### src/rtl/cpu_run_ctrl.sv
// Run/boot controller around CPU_Core, RAM and ROM: preloads data RAM, pulses the
// core reset, then runs the core until an ebreak is fetched or the watchdog expires.
module cpu_run_ctrl #(
   parameter int          ADDR_W     = 10,
   parameter int          DATA_W     = 32,
   parameter int          INIT_WORDS = 16,
   parameter int          RST_CYCLES = 2,
   parameter int          MAX_CYCLES = 3000,
   parameter logic [31:0] HALT_INSN  = 32'h00100073
) (
   input  logic              CLK,
   input  logic              RST,
   input  logic              start,
   input  logic              init_valid,
   input  logic [DATA_W-1:0] init_data,
   output logic              init_ready,
   output logic              cpu_RSTn,
   input  logic [DATA_W-1:0] Instruction,
   input  logic              core_MemWrite,
   input  logic              core_MemRead,
   input  logic [ADDR_W-1:0] core_address,
   input  logic [DATA_W-1:0] core_write_data,
   output logic              MemWrite,
   output logic              MemRead,
   output logic [ADDR_W-1:0] address,
   output logic [DATA_W-1:0] write_data,
   output logic              busy,
   output logic              done,
   output logic              timeout,
   output logic [31:0]       cycle_count
);

   localparam int PTR_W = (INIT_WORDS > 0) ? $clog2(INIT_WORDS + 1) : 1;
   localparam int RC_W  = (RST_CYCLES > 1) ? $clog2(RST_CYCLES + 1) : 1;

   typedef enum logic [2:0] {
      S_IDLE,
      S_LOAD,
      S_CORE_RST,
      S_RUN,
      S_DONE,
      S_TIMEOUT
   } state_t;

   state_t            state;
   logic [PTR_W-1:0]  ptr;
   logic [RC_W-1:0]   rst_cnt;
   logic              handshake;
   logic              halt_seen;
   logic [31:0]       next_count;

   assign init_ready = (state == S_LOAD);
   assign handshake  = init_ready && init_valid;
   assign cpu_RSTn   = (state == S_RUN);
   assign busy       = (state == S_LOAD) || (state == S_CORE_RST) || (state == S_RUN);
   assign halt_seen  = (Instruction == DATA_W'(HALT_INSN));
   assign next_count = (cycle_count == 32'hFFFF_FFFF) ? cycle_count : cycle_count + 32'd1;

   // RAM port is owned by the preload stream in LOAD and by the core in RUN; idle otherwise
   always_comb begin
      MemWrite   = 1'b0;
      MemRead    = 1'b0;
      address    = '0;
      write_data = '0;
      case (state)
         S_LOAD: begin
            if (handshake) begin
               MemWrite   = 1'b1;
               address    = ADDR_W'(ptr);
               write_data = init_data;
            end
         end
         S_RUN: begin
            MemWrite   = core_MemWrite;
            MemRead    = core_MemRead;
            address    = core_address;
            write_data = core_write_data;
         end
         default: ;
      endcase
   end

   always_ff @(posedge CLK) begin
      if (RST) begin
         state       <= S_IDLE;
         ptr         <= '0;
         rst_cnt     <= '0;
         cycle_count <= '0;
         done        <= 1'b0;
         timeout     <= 1'b0;
      end else begin
         case (state)
            S_IDLE, S_DONE, S_TIMEOUT: begin
               if (state == S_DONE)    done    <= 1'b1;
               if (state == S_TIMEOUT) timeout <= 1'b1;
               if (start) begin
                  done        <= 1'b0;
                  timeout     <= 1'b0;
                  cycle_count <= '0;
                  ptr         <= '0;
                  rst_cnt     <= '0;
                  state       <= (INIT_WORDS == 0) ? S_CORE_RST : S_LOAD;
               end
            end
            S_LOAD: begin
               if (handshake) begin
                  ptr <= ptr + 1'b1;
                  if (ptr == PTR_W'(INIT_WORDS - 1)) begin
                     rst_cnt <= '0;
                     state   <= S_CORE_RST;
                  end
               end
            end
            S_CORE_RST: begin
               if (rst_cnt == RC_W'(RST_CYCLES - 1)) begin
                  state <= S_RUN;
               end else begin
                  rst_cnt <= rst_cnt + 1'b1;
               end
            end
            S_RUN: begin
               // halt takes priority over a watchdog expiry landing on the same cycle
               cycle_count <= next_count;
               if (halt_seen) begin
                  state <= S_DONE;
               end else if (next_count >= 32'(MAX_CYCLES)) begin
                  state <= S_TIMEOUT;
               end
            end
            default: state <= S_IDLE;
         endcase
      end
   end

endmodule

### config.mk
export PLATFORM = ihp-sg13g2
export DESIGN_NAME = cpu_run_ctrl
export DESIGN_NICKNAME = d
export VERILOG_FILES = /design/src/rtl/cpu_run_ctrl.sv
export SDC_FILE = /design/constraint.sdc
export NUM_CORES = 1
export LEC_CHECK = 0
export BUFFER_PORTS_ARGS = -buffer_cell sg13g2_buf_2
export CAP_MARGIN = 0
export CORE_MARGIN = 18
export CORE_UTILIZATION = 44
export CTS_CLUSTER_SIZE = 5
export DETAILED_ROUTE_END_ITERATION = 8
export PLACE_DENSITY = 0.78
export RECOVER_POWER = 50
export SETUP_SLACK_MARGIN = 0.4
export SYNTH_ARGS = -nofsm -noshare
export SYNTH_HDL_FRONTEND = slang
export SYNTH_SLANG_ARGS = --single-unit
### constraint.sdc
create_clock -name CLK -period 1.5 [get_ports CLK]
set_input_delay 0.225 -clock CLK [delete_from_list [all_inputs] [get_ports CLK]]
set_output_delay 0.225 -clock CLK [all_outputs]
set_load 0.02 [all_outputs]
==> Yosys cells after proc, flatten, opt, wreduce, memory -nomap -nowiden <==
Cells that the tools add are included.
{ "totals": {"latchBits": 0, "wordCells": 70, "inputBits": 112, "n_memories": 0, "output_inout_bits": 81, "mem_bits_rw": 0, "ff_bits": 44, "rom_bits": 0} }
{ "classes": {"n_mux": 29, "reduce_logical": 16, "addsub": 3, "div_mod_pow": 0, "bitwise": 0, "order_cmp": 1, "eq_ne": 15, "n_shift": 0, "mul": 0} }
{ "ops": {"columns": ["operator", "count"], "rows": [
  ["$pmux 32 s2", 2],
  ["$mux 32", 3],
  ["$add 32x1->32 const B", 1],
  ["$eq 32x21->1 const B", 1],
  ["$eq 32x32->1 const B", 1],
  ["$ge 32x12->1 const B", 1],
  ["$pmux 10 s2", 1],
  ["$mux 3", 6],
  ["$mux 5", 3],
  ["$pmux 3 s4", 1],
  ["$pmux 5 s2", 1],
  ["$reduce_and 5->1", 2],
  ["$mux 2", 4],
  ["$reduce_bool 2->1", 4],
  ["$eq 3x2->1 const B", 2],
  ["$eq 3x3->1 const B", 2],
  ["$mux 1", 6],
  ["$ne 2x1->1 const B", 3],
  ["$pmux 2 s3", 1],
  ["$reduce_and 2->1", 3],
  ["$add 5x1->5 const B", 1],
  ["$eq 5x4->1 const B", 1],
  ["$ne 2x2->1 const B", 2],
  ["$eq 3x1->1 const B", 1],
  ["other kinds (10)", 11]
]} }

==> Longest topological paths before layout <==
Gate-level depths: netlist (run 1).
{ "depth": {"word_depth": 6, "depth_mapped": 11, "mapped_depth_nobuf": 6} }

==> Worst setup path before layout (run 1) <==
No wires, ideal clock.
{ "synth_path": {"path_kind": "reg-to-reg", "from": "reg cycle_count[3]", "to": "reg state[0]", "setup_time_ps": 122, "required_ps": 1378, "synth_period_minus_slack_ps": 1537, "n_path_buf": 2, "slack_ps": -37, "arrival_time_ps": 1415, "stages_incl_launch_ff": 9, "cell_sequence": "dfrbpq_1 buf_8 nand4_1 buf_4 nor4_1 mux2_1 nor4_1 and4_1 o21ai_1"} }
{ "synth_via": {"elab_chain_cells": 5, "word_cells_on_any_way": 6, "cone_classes": "1 x add/sub; 1 x order compare; 2 x eq/ne; 1 x mux; 1 x reduce/logical"} }
{ "synth_rtl": {"columns": ["element", "line", "source"], "rows": [
  ["from (decl)", "30", "output logic [31:0] cycle_count"],
  ["from (signal assigned)", "123", "cycle_count <= next_count;"],
  ["$add 32x1->32 or $eq 32x32->1 (tied branches)", "57", "assign next_count = (cycle_count == 32'hFFFF_FFFF) ? cycle_count : cycle_count + 32'd1;"],
  ["$mux 32 *", "57", null],
  ["$ge 32x12->1 *", "126", "end else if (next_count >= 32'(MAX_CYCLES)) begin"],
  ["$ne 3x1->1 (no line) *", null, null],
  ["$reduce_and 5->1 (no line) *", null, null],
  ["to (signal assigned)", "102", "state <= (INIT_WORDS == 0) ? S_CORE_RST : S_LOAD;"],
  ["to (decl)", "45", "state_t state;"]
]} }
Every way passes the cells marked *; elsewhere a longest branch is shown, timed or not.
A chain may end at the register's enable or synchronous reset.

==> Worst setup path after layout (run 1) <==
{ "layout_path": {"from": "reg state[2]", "to": "out write_data[7]"} }
{ "layout_via": {"elab_chain_cells": 4, "word_cells_on_any_way": 5, "cone_classes": "2 x eq/ne; 2 x mux; 1 x reduce/logical"} }
{ "layout_rtl": {"columns": ["element", "line", "source"], "rows": [
  ["$eq 3x1->1", "52, 65", null],
  ["$logic_and 1x1->1", "53", "assign handshake = init_ready && init_valid;"],
  ["$mux 32", "67", "if (handshake) begin"],
  ["$pmux 32 s2 *", "65", "case (state)"],
  ["to (decl)", "26", "output logic [DATA_W-1:0] write_data,"]
]} }
Marked as above.

==> results of run 1 <==
==> through the flow <==
step | instance area (sq um) | setup slack, ps | utilization, % | setup TNS (ps)
after floorplan | 6790 | 136 | - | 0
after global placement | 8430 | 82.2 | 63.5 | 0
after detailed placement | 8430 | 22.1 | 63.5 | 0
after CTS | 9910 | 111 | 74.6 | 0
after global routing | 10200 | -91.2 | 76.8 | -1760
final | 10200 | -18.2 | 76.8 | -19.1
==> worst paths after layout <==
path                                            start                      endpoint  slack, ps  depth (start not counted)
worst max-delay path            state[2]$_SDFFE_PP0P_                 write_data[7]        -20                          9
worst min-delay path                              RST       rst_cnt[1]$_SDFFE_PP0P_        190                          2
worst min register to register      done$_SDFFE_PP0P_             done$_SDFFE_PP0P_        310                          2
worst max register to register  state[2]$_SDFFE_PP0P_  cycle_count[11]$_SDFFE_PP0P_         10                         11
==> flip-flops by register name, summed over array words and instances (netlist names) <==
signal,cells
timeout,1
done,1
state,3
rst_cnt,2
ptr,5
cycle_count,32
==> cells in the final DEF, fill, tap and decap left out, types with 6 or more instances in the layout <==
master and n:
o21ai_1 60, nand3_1 17, inv_2 37, a21oi_1 25, inv_1 30, buf_1 98
nor2_1 35, dfrbpq_2 16, or2_1 6, nor4_1 11, buf_8 68, nor3_1 7
dfrbpq_1 28, nor2_2 6, a21oi_2 11, a22oi_1 42, tiehi 44, nand4_1 14
buf_2 145, and2_1 10, nand2_1 22, nor4_2 6, nor3_2 6, buf_4 16
==> power breakdown <==
group          internal (mW)  switching (mW)
Sequential              1.62          0.0177
Clock                  0.251           0.288
Combinational          0.702           0.667
Total                   2.58           0.973
==> synth_stat cells, types with 11 or more instances <==
cell      number  area, sq um
nor3_1        11         99.8
a22oi_1       42          456
nand2_1       26          189
a21oi_1       36          327
nor4_1        14          152
dfrbpq_1      44         2160
nand3_1       17          154
and2_1        14          127
buf_1         25          181
nor2_1        41          298
o21ai_1       60          544
nand4_1       14          152
buf_2         14          127
inv_1         63          343
==> repair_timing <==
action | CTS | global route
setup endpoints to repair | 87 | 91
resized for setup | 120 | 38
pin swaps | 71 | 41
setup buffers | 39 | 18
==> area by class of cell <==
| type | count | area, sq um |
|---|---|---|
| Clock buffer | 12 | 152 |
| Clock inverter | 4 | 21.8 |
| Fill cell | 585 | 3080 |
| Inverter | 63 | 410 |
| Multi-Input combinational cell | 323 | 3310 |
| Sequential cell | 44 | 2180 |
| Tie cell | 44 | 319 |
| Timing Repair Buffer | 317 | 3800 |
==> cells by family after synthesis <==
| group | Yosys count |
|---|---|
| buf+inv | 109 |
| simple gates | 172 |
| mux | 3 |
| other cells | 1 |
| xor+xnor | 3 |
| compound gates | 145 |
| flops | 44 |
==> routing by layer <==
metal   part of all wire [%]  up-vias
Metal1                     -     2310
Metal2                    52     2378
Metal3                    35      378
Metal4                    13        2
Metal5                 0.037        -
==> results.cfg, run 1 <==
[yosys]
synth_mux_area_share_pct = 0.894
synth_seq_area_share_pct = 35.4
synth_xor_xnor_area_share_pct = 0.715
synth_compound_area_share_pct = 23.4
synthDistinctLibCells = 32
synth.cell_area_sq_um = 6090
syn_inst = 477
synth_comb_area_leader = simple AND/OR/NAND/NOR gates
synth_top_flop_cell = dfrbpq_1
synth.avg_cell_area_sq_um = 12.8
ys_ff_latch = 44
synth-simple-area-share_pct = 26.5
ys_warn_count = 1

[global_routing]
grt_pass1_wl_um = 33900
grt-busiest-layer = Metal2
gr-usage-metal4_pct = 2.06
antenna_found_initial = 0
grtUsagemetal3_pct = 16.0
grt_max_degree = 9
grt.overflow.total = 0
use_metal2_pct = 35.9
grt_pass1_vias = 4465
track_usage_pct = 12.8

[placed_design]
dp_cells = 734
post-dp-hpwl_um = 16000
port_buffers = 192
place_congestion = 0.607

[worst_setup_path]
cp_common_cell = buf_8
critPathArrivalTime_ps = 1290
cp_cell_sequence = nand2b_1, buf_2, nor2_2, and2_2, buf_8, buf_8, a22oi_1, inv_2, buf_8
crit_slowest_cell = dfrbpq_2
worst_path_dominant_cell_family = buffers and inverters
crit_type = flip-flop to primary output
critPathMaxStageDelay_ps = 190
path_buf_inv = 5
required_ps = 1270
startpoint_type = flip-flop
crit_path_max_fanout = 7
cp-end-kind = primary output

[finish]
diodes = 0
stdcell_count = 807
area_growth_pct = 67.4
nNetsFinal = 914
drive_gt1_share_pct = 40.0

[power]
irDropWorstVdd_v = 0.00598
power_mw = 3.55
power_density_nw_per_um2 = 348
power.leakage_nw = 293

[sta]
setup_viol = 2
postLayoutSetupSlackWorst_ps = -18.2
worst_pin_slew_ps = 316
final-max-slew-violation-count = 0
fin_hold_ws_ps = 186
skew_ps = 5.32
fanout_violations = 0
layout_min_cycle_time_ps = 1520
post-route-period-util_pct = 101
relSlewSlack_pct = 87.4
hold_viol = 0
rsz0062_at_grt = true
fmax_ghz = 0.659

[clock_network]
insertion_delay_ps = 230
cts_max_path_buffers = 2
h-tree-depth = 3
cts_made_buffers = 9
hold_buffers = 0
cts_tree = built
path_clk_slew_ps = 50
cts_sinks = 44
root_buffer = buf_4

[die]
die-width_um = 154
core.rowCount = 30
pin_count = 193
die-area_sq_um = 23600
tap_cells = 0
fp.dieH_um = 154
coreArea_sq_um = 13300
initial_utilization_pct = 45.9

[route]
dr_total_vias = 5068
drtIter0Drc = 478
wl_per_cell_um = 30.3
ant_nets = 0
drt_pass1_iterations = 5
routed_via_density = 6.28
wl_um = 24500
wl_metal2_um = 12600
remaining_drc_errors = 0
wl_metal4_um = 3260
wl_metal3_um = 8550

[run_status]
status = finished, violations left
violations = setup timing

[job]
maxCapViolCount = 0

[min_path]
min_path_type = input pin to flip-flop
Note: power is estimated with default switching activity, not from simulation.
==> run 2, diff against run 1 <==
Settings changed: ABC_AREA from default to 1, HOLD_SLACK_MARGIN from default to 0.08.
==> run 2 against run 1 <==
Against the previous run:
- power increased by 18%
- register-to-register slack got worse by 1000 ps
- via count increased by 5.5%
- final cell count increased by 16%
- synthesized cell count increased by 8.4%
- highest routed layer is now Metal4
- non-clock buffer count increased by 65
- critical path depth increased by 13
- routed wire length decreased by 2.6%
- the run still ends with setup timing unresolved
- first-iteration DRC count decreased by 13%
==> results.cfg, run 2 <==
[worst_setup_path]
critPathArrivalTime_ps = 2630
r2r-start = cycle_count[5]$_SDFFE_PP0P_
cp-end-kind = flip-flop
cp_common_cell = nand2_2
required_ps = 1620
r2r_cells = 22
path_buf_inv = 4
cp_cell_sequence = nand2_1, inv_1, nand4_1, nor3_2, nand3_1, nor3_2, nand3_1, buf_4, nor3_2, nand4_1, nor2_2, nand4_1, buf_1, buf_1, nand2_2, nand2_2, nand3_1, nor2_2, nand2_2, nand2_2, nand2b_2, nor2b_2
startpoint_type = flip-flop
crit_type = flip-flop to flip-flop
critPathMaxStageDelay_ps = 190
r2r-end = state[2]$_SDFFE_PP0P_
crit_slowest_cell = dfrbpq_1
worst_path_dominant_cell_family = simple AND/OR/NAND/NOR gates
reg2reg_slack_ps = -1010
crit_path_max_fanout = 4

[clock_network]
hold_buffers = 0
cts_max_path_buffers = 2
insertion_delay_ps = 240
root_buffer = buf_4
cts_tree = built
cts_sinks = 44
h-tree-depth = 3
cts_made_buffers = 9
path_clk_slew_ps = 50

[min_path]
worstHoldPathCells = 2
min_from = RST
hold_end = cycle_count[0]$_SDFFE_PP0P_
min_path_type = input pin to flip-flop

[run_status]
violations = setup timing
status = finished, violations left

[power]
power_mw = 4.19
power.leakage_nw = 268
power_density_nw_per_um2 = 390
irDropWorstVdd_v = 0.0140

[route]
wl_um = 23800
drtIter0Drc = 416
drt_pass1_iterations = 5
routed_via_density = 5.73
ant_nets = 0
remaining_drc_errors = 0
dr_total_vias = 5349
wl_per_cell_um = 25.5

[die]
fp.dieH_um = 153
die-width_um = 153
coreArea_sq_um = 13200
tap_cells = 0
core.rowCount = 30
initial_utilization_pct = 45.6
die-area_sq_um = 23400
pin_count = 193

[finish]
diodes = 0
nNetsFinal = 1041
fin_util_pct = 81.4
reg_top3 = cycle_count: 32 flops, ptr: 5 flops, state: 3 flops
stdcell_count = 934
final_common_cell = buf_2
multi_input_area_sq_um = 3590
fin_area_sq_um = 10800
area_growth_pct = 78.3
drive_gt1_share_pct = 37.4
fillers = 482
largest_reg_flops = 32
most-common-layout-cells = 186 x buf_2, 162 x buf_1, 83 x inv_1
top_register = cycle_count
regArea_sq_um = 2160

[sta]
hold_viol = 0
rsz0062_at_grt = true
layout_min_cycle_time_ps = 2510
final-max-slew-violation-count = 0
post-route-period-util_pct = 168
fin_hold_ws_ps = 155
skew_ps = 11.6
postLayoutSetupSlackWorst_ps = -1010
fmax_ghz = 0.398
worst_pin_slew_ps = 246
relSlewSlack_pct = 90.2
setup_viol = 78
fanout_violations = 0

[yosys]
syn_inst = 517
synth-simple-area-share_pct = 35.1
synth_top_flop_cell = dfrbpq_1
yosysMostFrequentCell = nand2_1
ys_top_cells_by_area = dfrbpq_1 36%, o21ai_1 11%, nand2_1 11%
synthDistinctLibCells = 25
synth_commonest_cells = 89 x nand2_1, 86 x inv_1, 76 x o21ai_1
synth_xor_xnor_area_share_pct = 2.89
synth_compound_area_share_pct = 15.5
ys_ff_latch = 44
synth.avg_cell_area_sq_um = 11.7
synth_top_cell_by_area = dfrbpq_1
synth_mux_area_share_pct = 0
synth_top_area_share_pct = 35.7
synth.cell_area_sq_um = 6040
ys_warn_count = 1
synth_seq_area_share_pct = 35.7
synth_comb_area_leader = simple AND/OR/NAND/NOR gates

[placed_design]
dp_cells = 856
place_congestion = 0.654
port_buffers = 192
place_area_sq_um = 8960
post-dp-hpwl_um = 16400

[global_routing]
antenna_found_initial = 0
grt_pass1_vias = 4671
track_usage_pct = 11.9
grt.overflow.total = 0
grt_max_degree = 9
grt_pass1_wl_um = 32200

[job]
maxCapViolCount = 0
[run 2: changes by cell type in the layout (fill, tap and decap cells not counted), moves of 16 or more]
cell / change
a22oi_1: -39
buf_1: +64
buf_2: +41
buf_8: -48
inv_1: +53
inv_2: -31
nand2_1: +25
nand2_2: +43
nand3_1: +32
nor2_2: +16
o21ai_1: +16
[run 2: metal layers]
layer | up-vias | routed length, um | global-route usage [%]
Metal1 | 2490 | - | -
Metal2 | 2463 | 13000 | 33.6
Metal5 | - | 0 | 0
Metal3 | 396 | 8320 | 15.6
Metal4 | 0 | 2500 | 0.941
[run 2: report_power, final]
part | internal (mW) | total, mW | switching [mW]
registers | 1.66 | 1.69 | 0.0200
logic | 0.972 | 1.96 | 0.991
clock network | 0.251 | 0.547 | 0.295
total | 2.89 | 4.19 | 1.31
[run 2: how the worst max path moves through the flow]
stage | start | endpoint | cells past startpoint
2_1_floorplan | cycle_count[1]$_SDFFE_PP0P_ | state[0]$_SDFFE_PP0P_ | 19
3_3_place_gp | cycle_count[2]$_SDFFE_PP0P_ | state[0]$_SDFFE_PP0P_ | 20
3_5_place_dp | cycle_count[3]$_SDFFE_PP0P_ | state[0]$_SDFFE_PP0P_ | 20
4_1_cts | cycle_count[1]$_SDFFE_PP0P_ | state[2]$_SDFFE_PP0P_ | 19
5_1_grt | cycle_count[5]$_SDFFE_PP0P_ | state[2]$_SDFFE_PP0P_ | 21
6_report | cycle_count[5]$_SDFFE_PP0P_ | state[2]$_SDFFE_PP0P_ | 22
[run 2: per-stage QoR]
| stage | setup TNS (ps) | worst slack [ps] |
|---|---|---|
| final | -36940 | -1010 |
| after CTS | -22200 | -832 |
| after global routing | -47320 | -1230 |
| after detailed placement | -21560 | -910 |
| after floorplan | -22150 | -836 |
| after global placement | -18150 | -737 |
[run 2: timing repair]
| action | CTS | global route |
|---|---|---|
| pin swaps | 18 | 23 |
| resized for setup | 111 | 55 |
| endpoints found under the setup margin | 88 | 89 |
| setup buffers | 33 | 29 |
[run 2: cell type report]
cell class	count	share of cell area [%]
clock inverters	4	0.202
clock buffers	12	1.42
multi-input cells	362	33.4
inverters	86	4.57
tie cells	44	2.97
repair buffers	382	37.4
flip-flops and latches	44	20.1
[run 2: cell families (layout without fill, tap and decap cells)]
kind of cell | count (synthesis) | count (layout)
AOI/OAI and AO/OA | 102 | 102
DFF | 44 | 44
xor gates and xnor gates | 12 | 12
other | 1 | 44
and+or+nand+nor | 248 | 248
buffers and inverters | 110 | 484
[run 2: worst register-to-register path: stages (launching register included)]
cell and delay [ps]:
dfrbpq_1 190, nand2_1 90, inv_1 60, nand4_1 170
nor3_2 170, nand3_1 180, nor3_2 120, nand3_1 100
buf_4 110, nor3_2 90, nand4_1 170, nor2_2 140
nand4_1 170, buf_1 100, buf_1 70, nand2_2 50
nand2_2 50, nand3_1 60, nor2_2 40, nand2_2 60
nand2_2 90, nand2b_2 40, nor2b_2 90
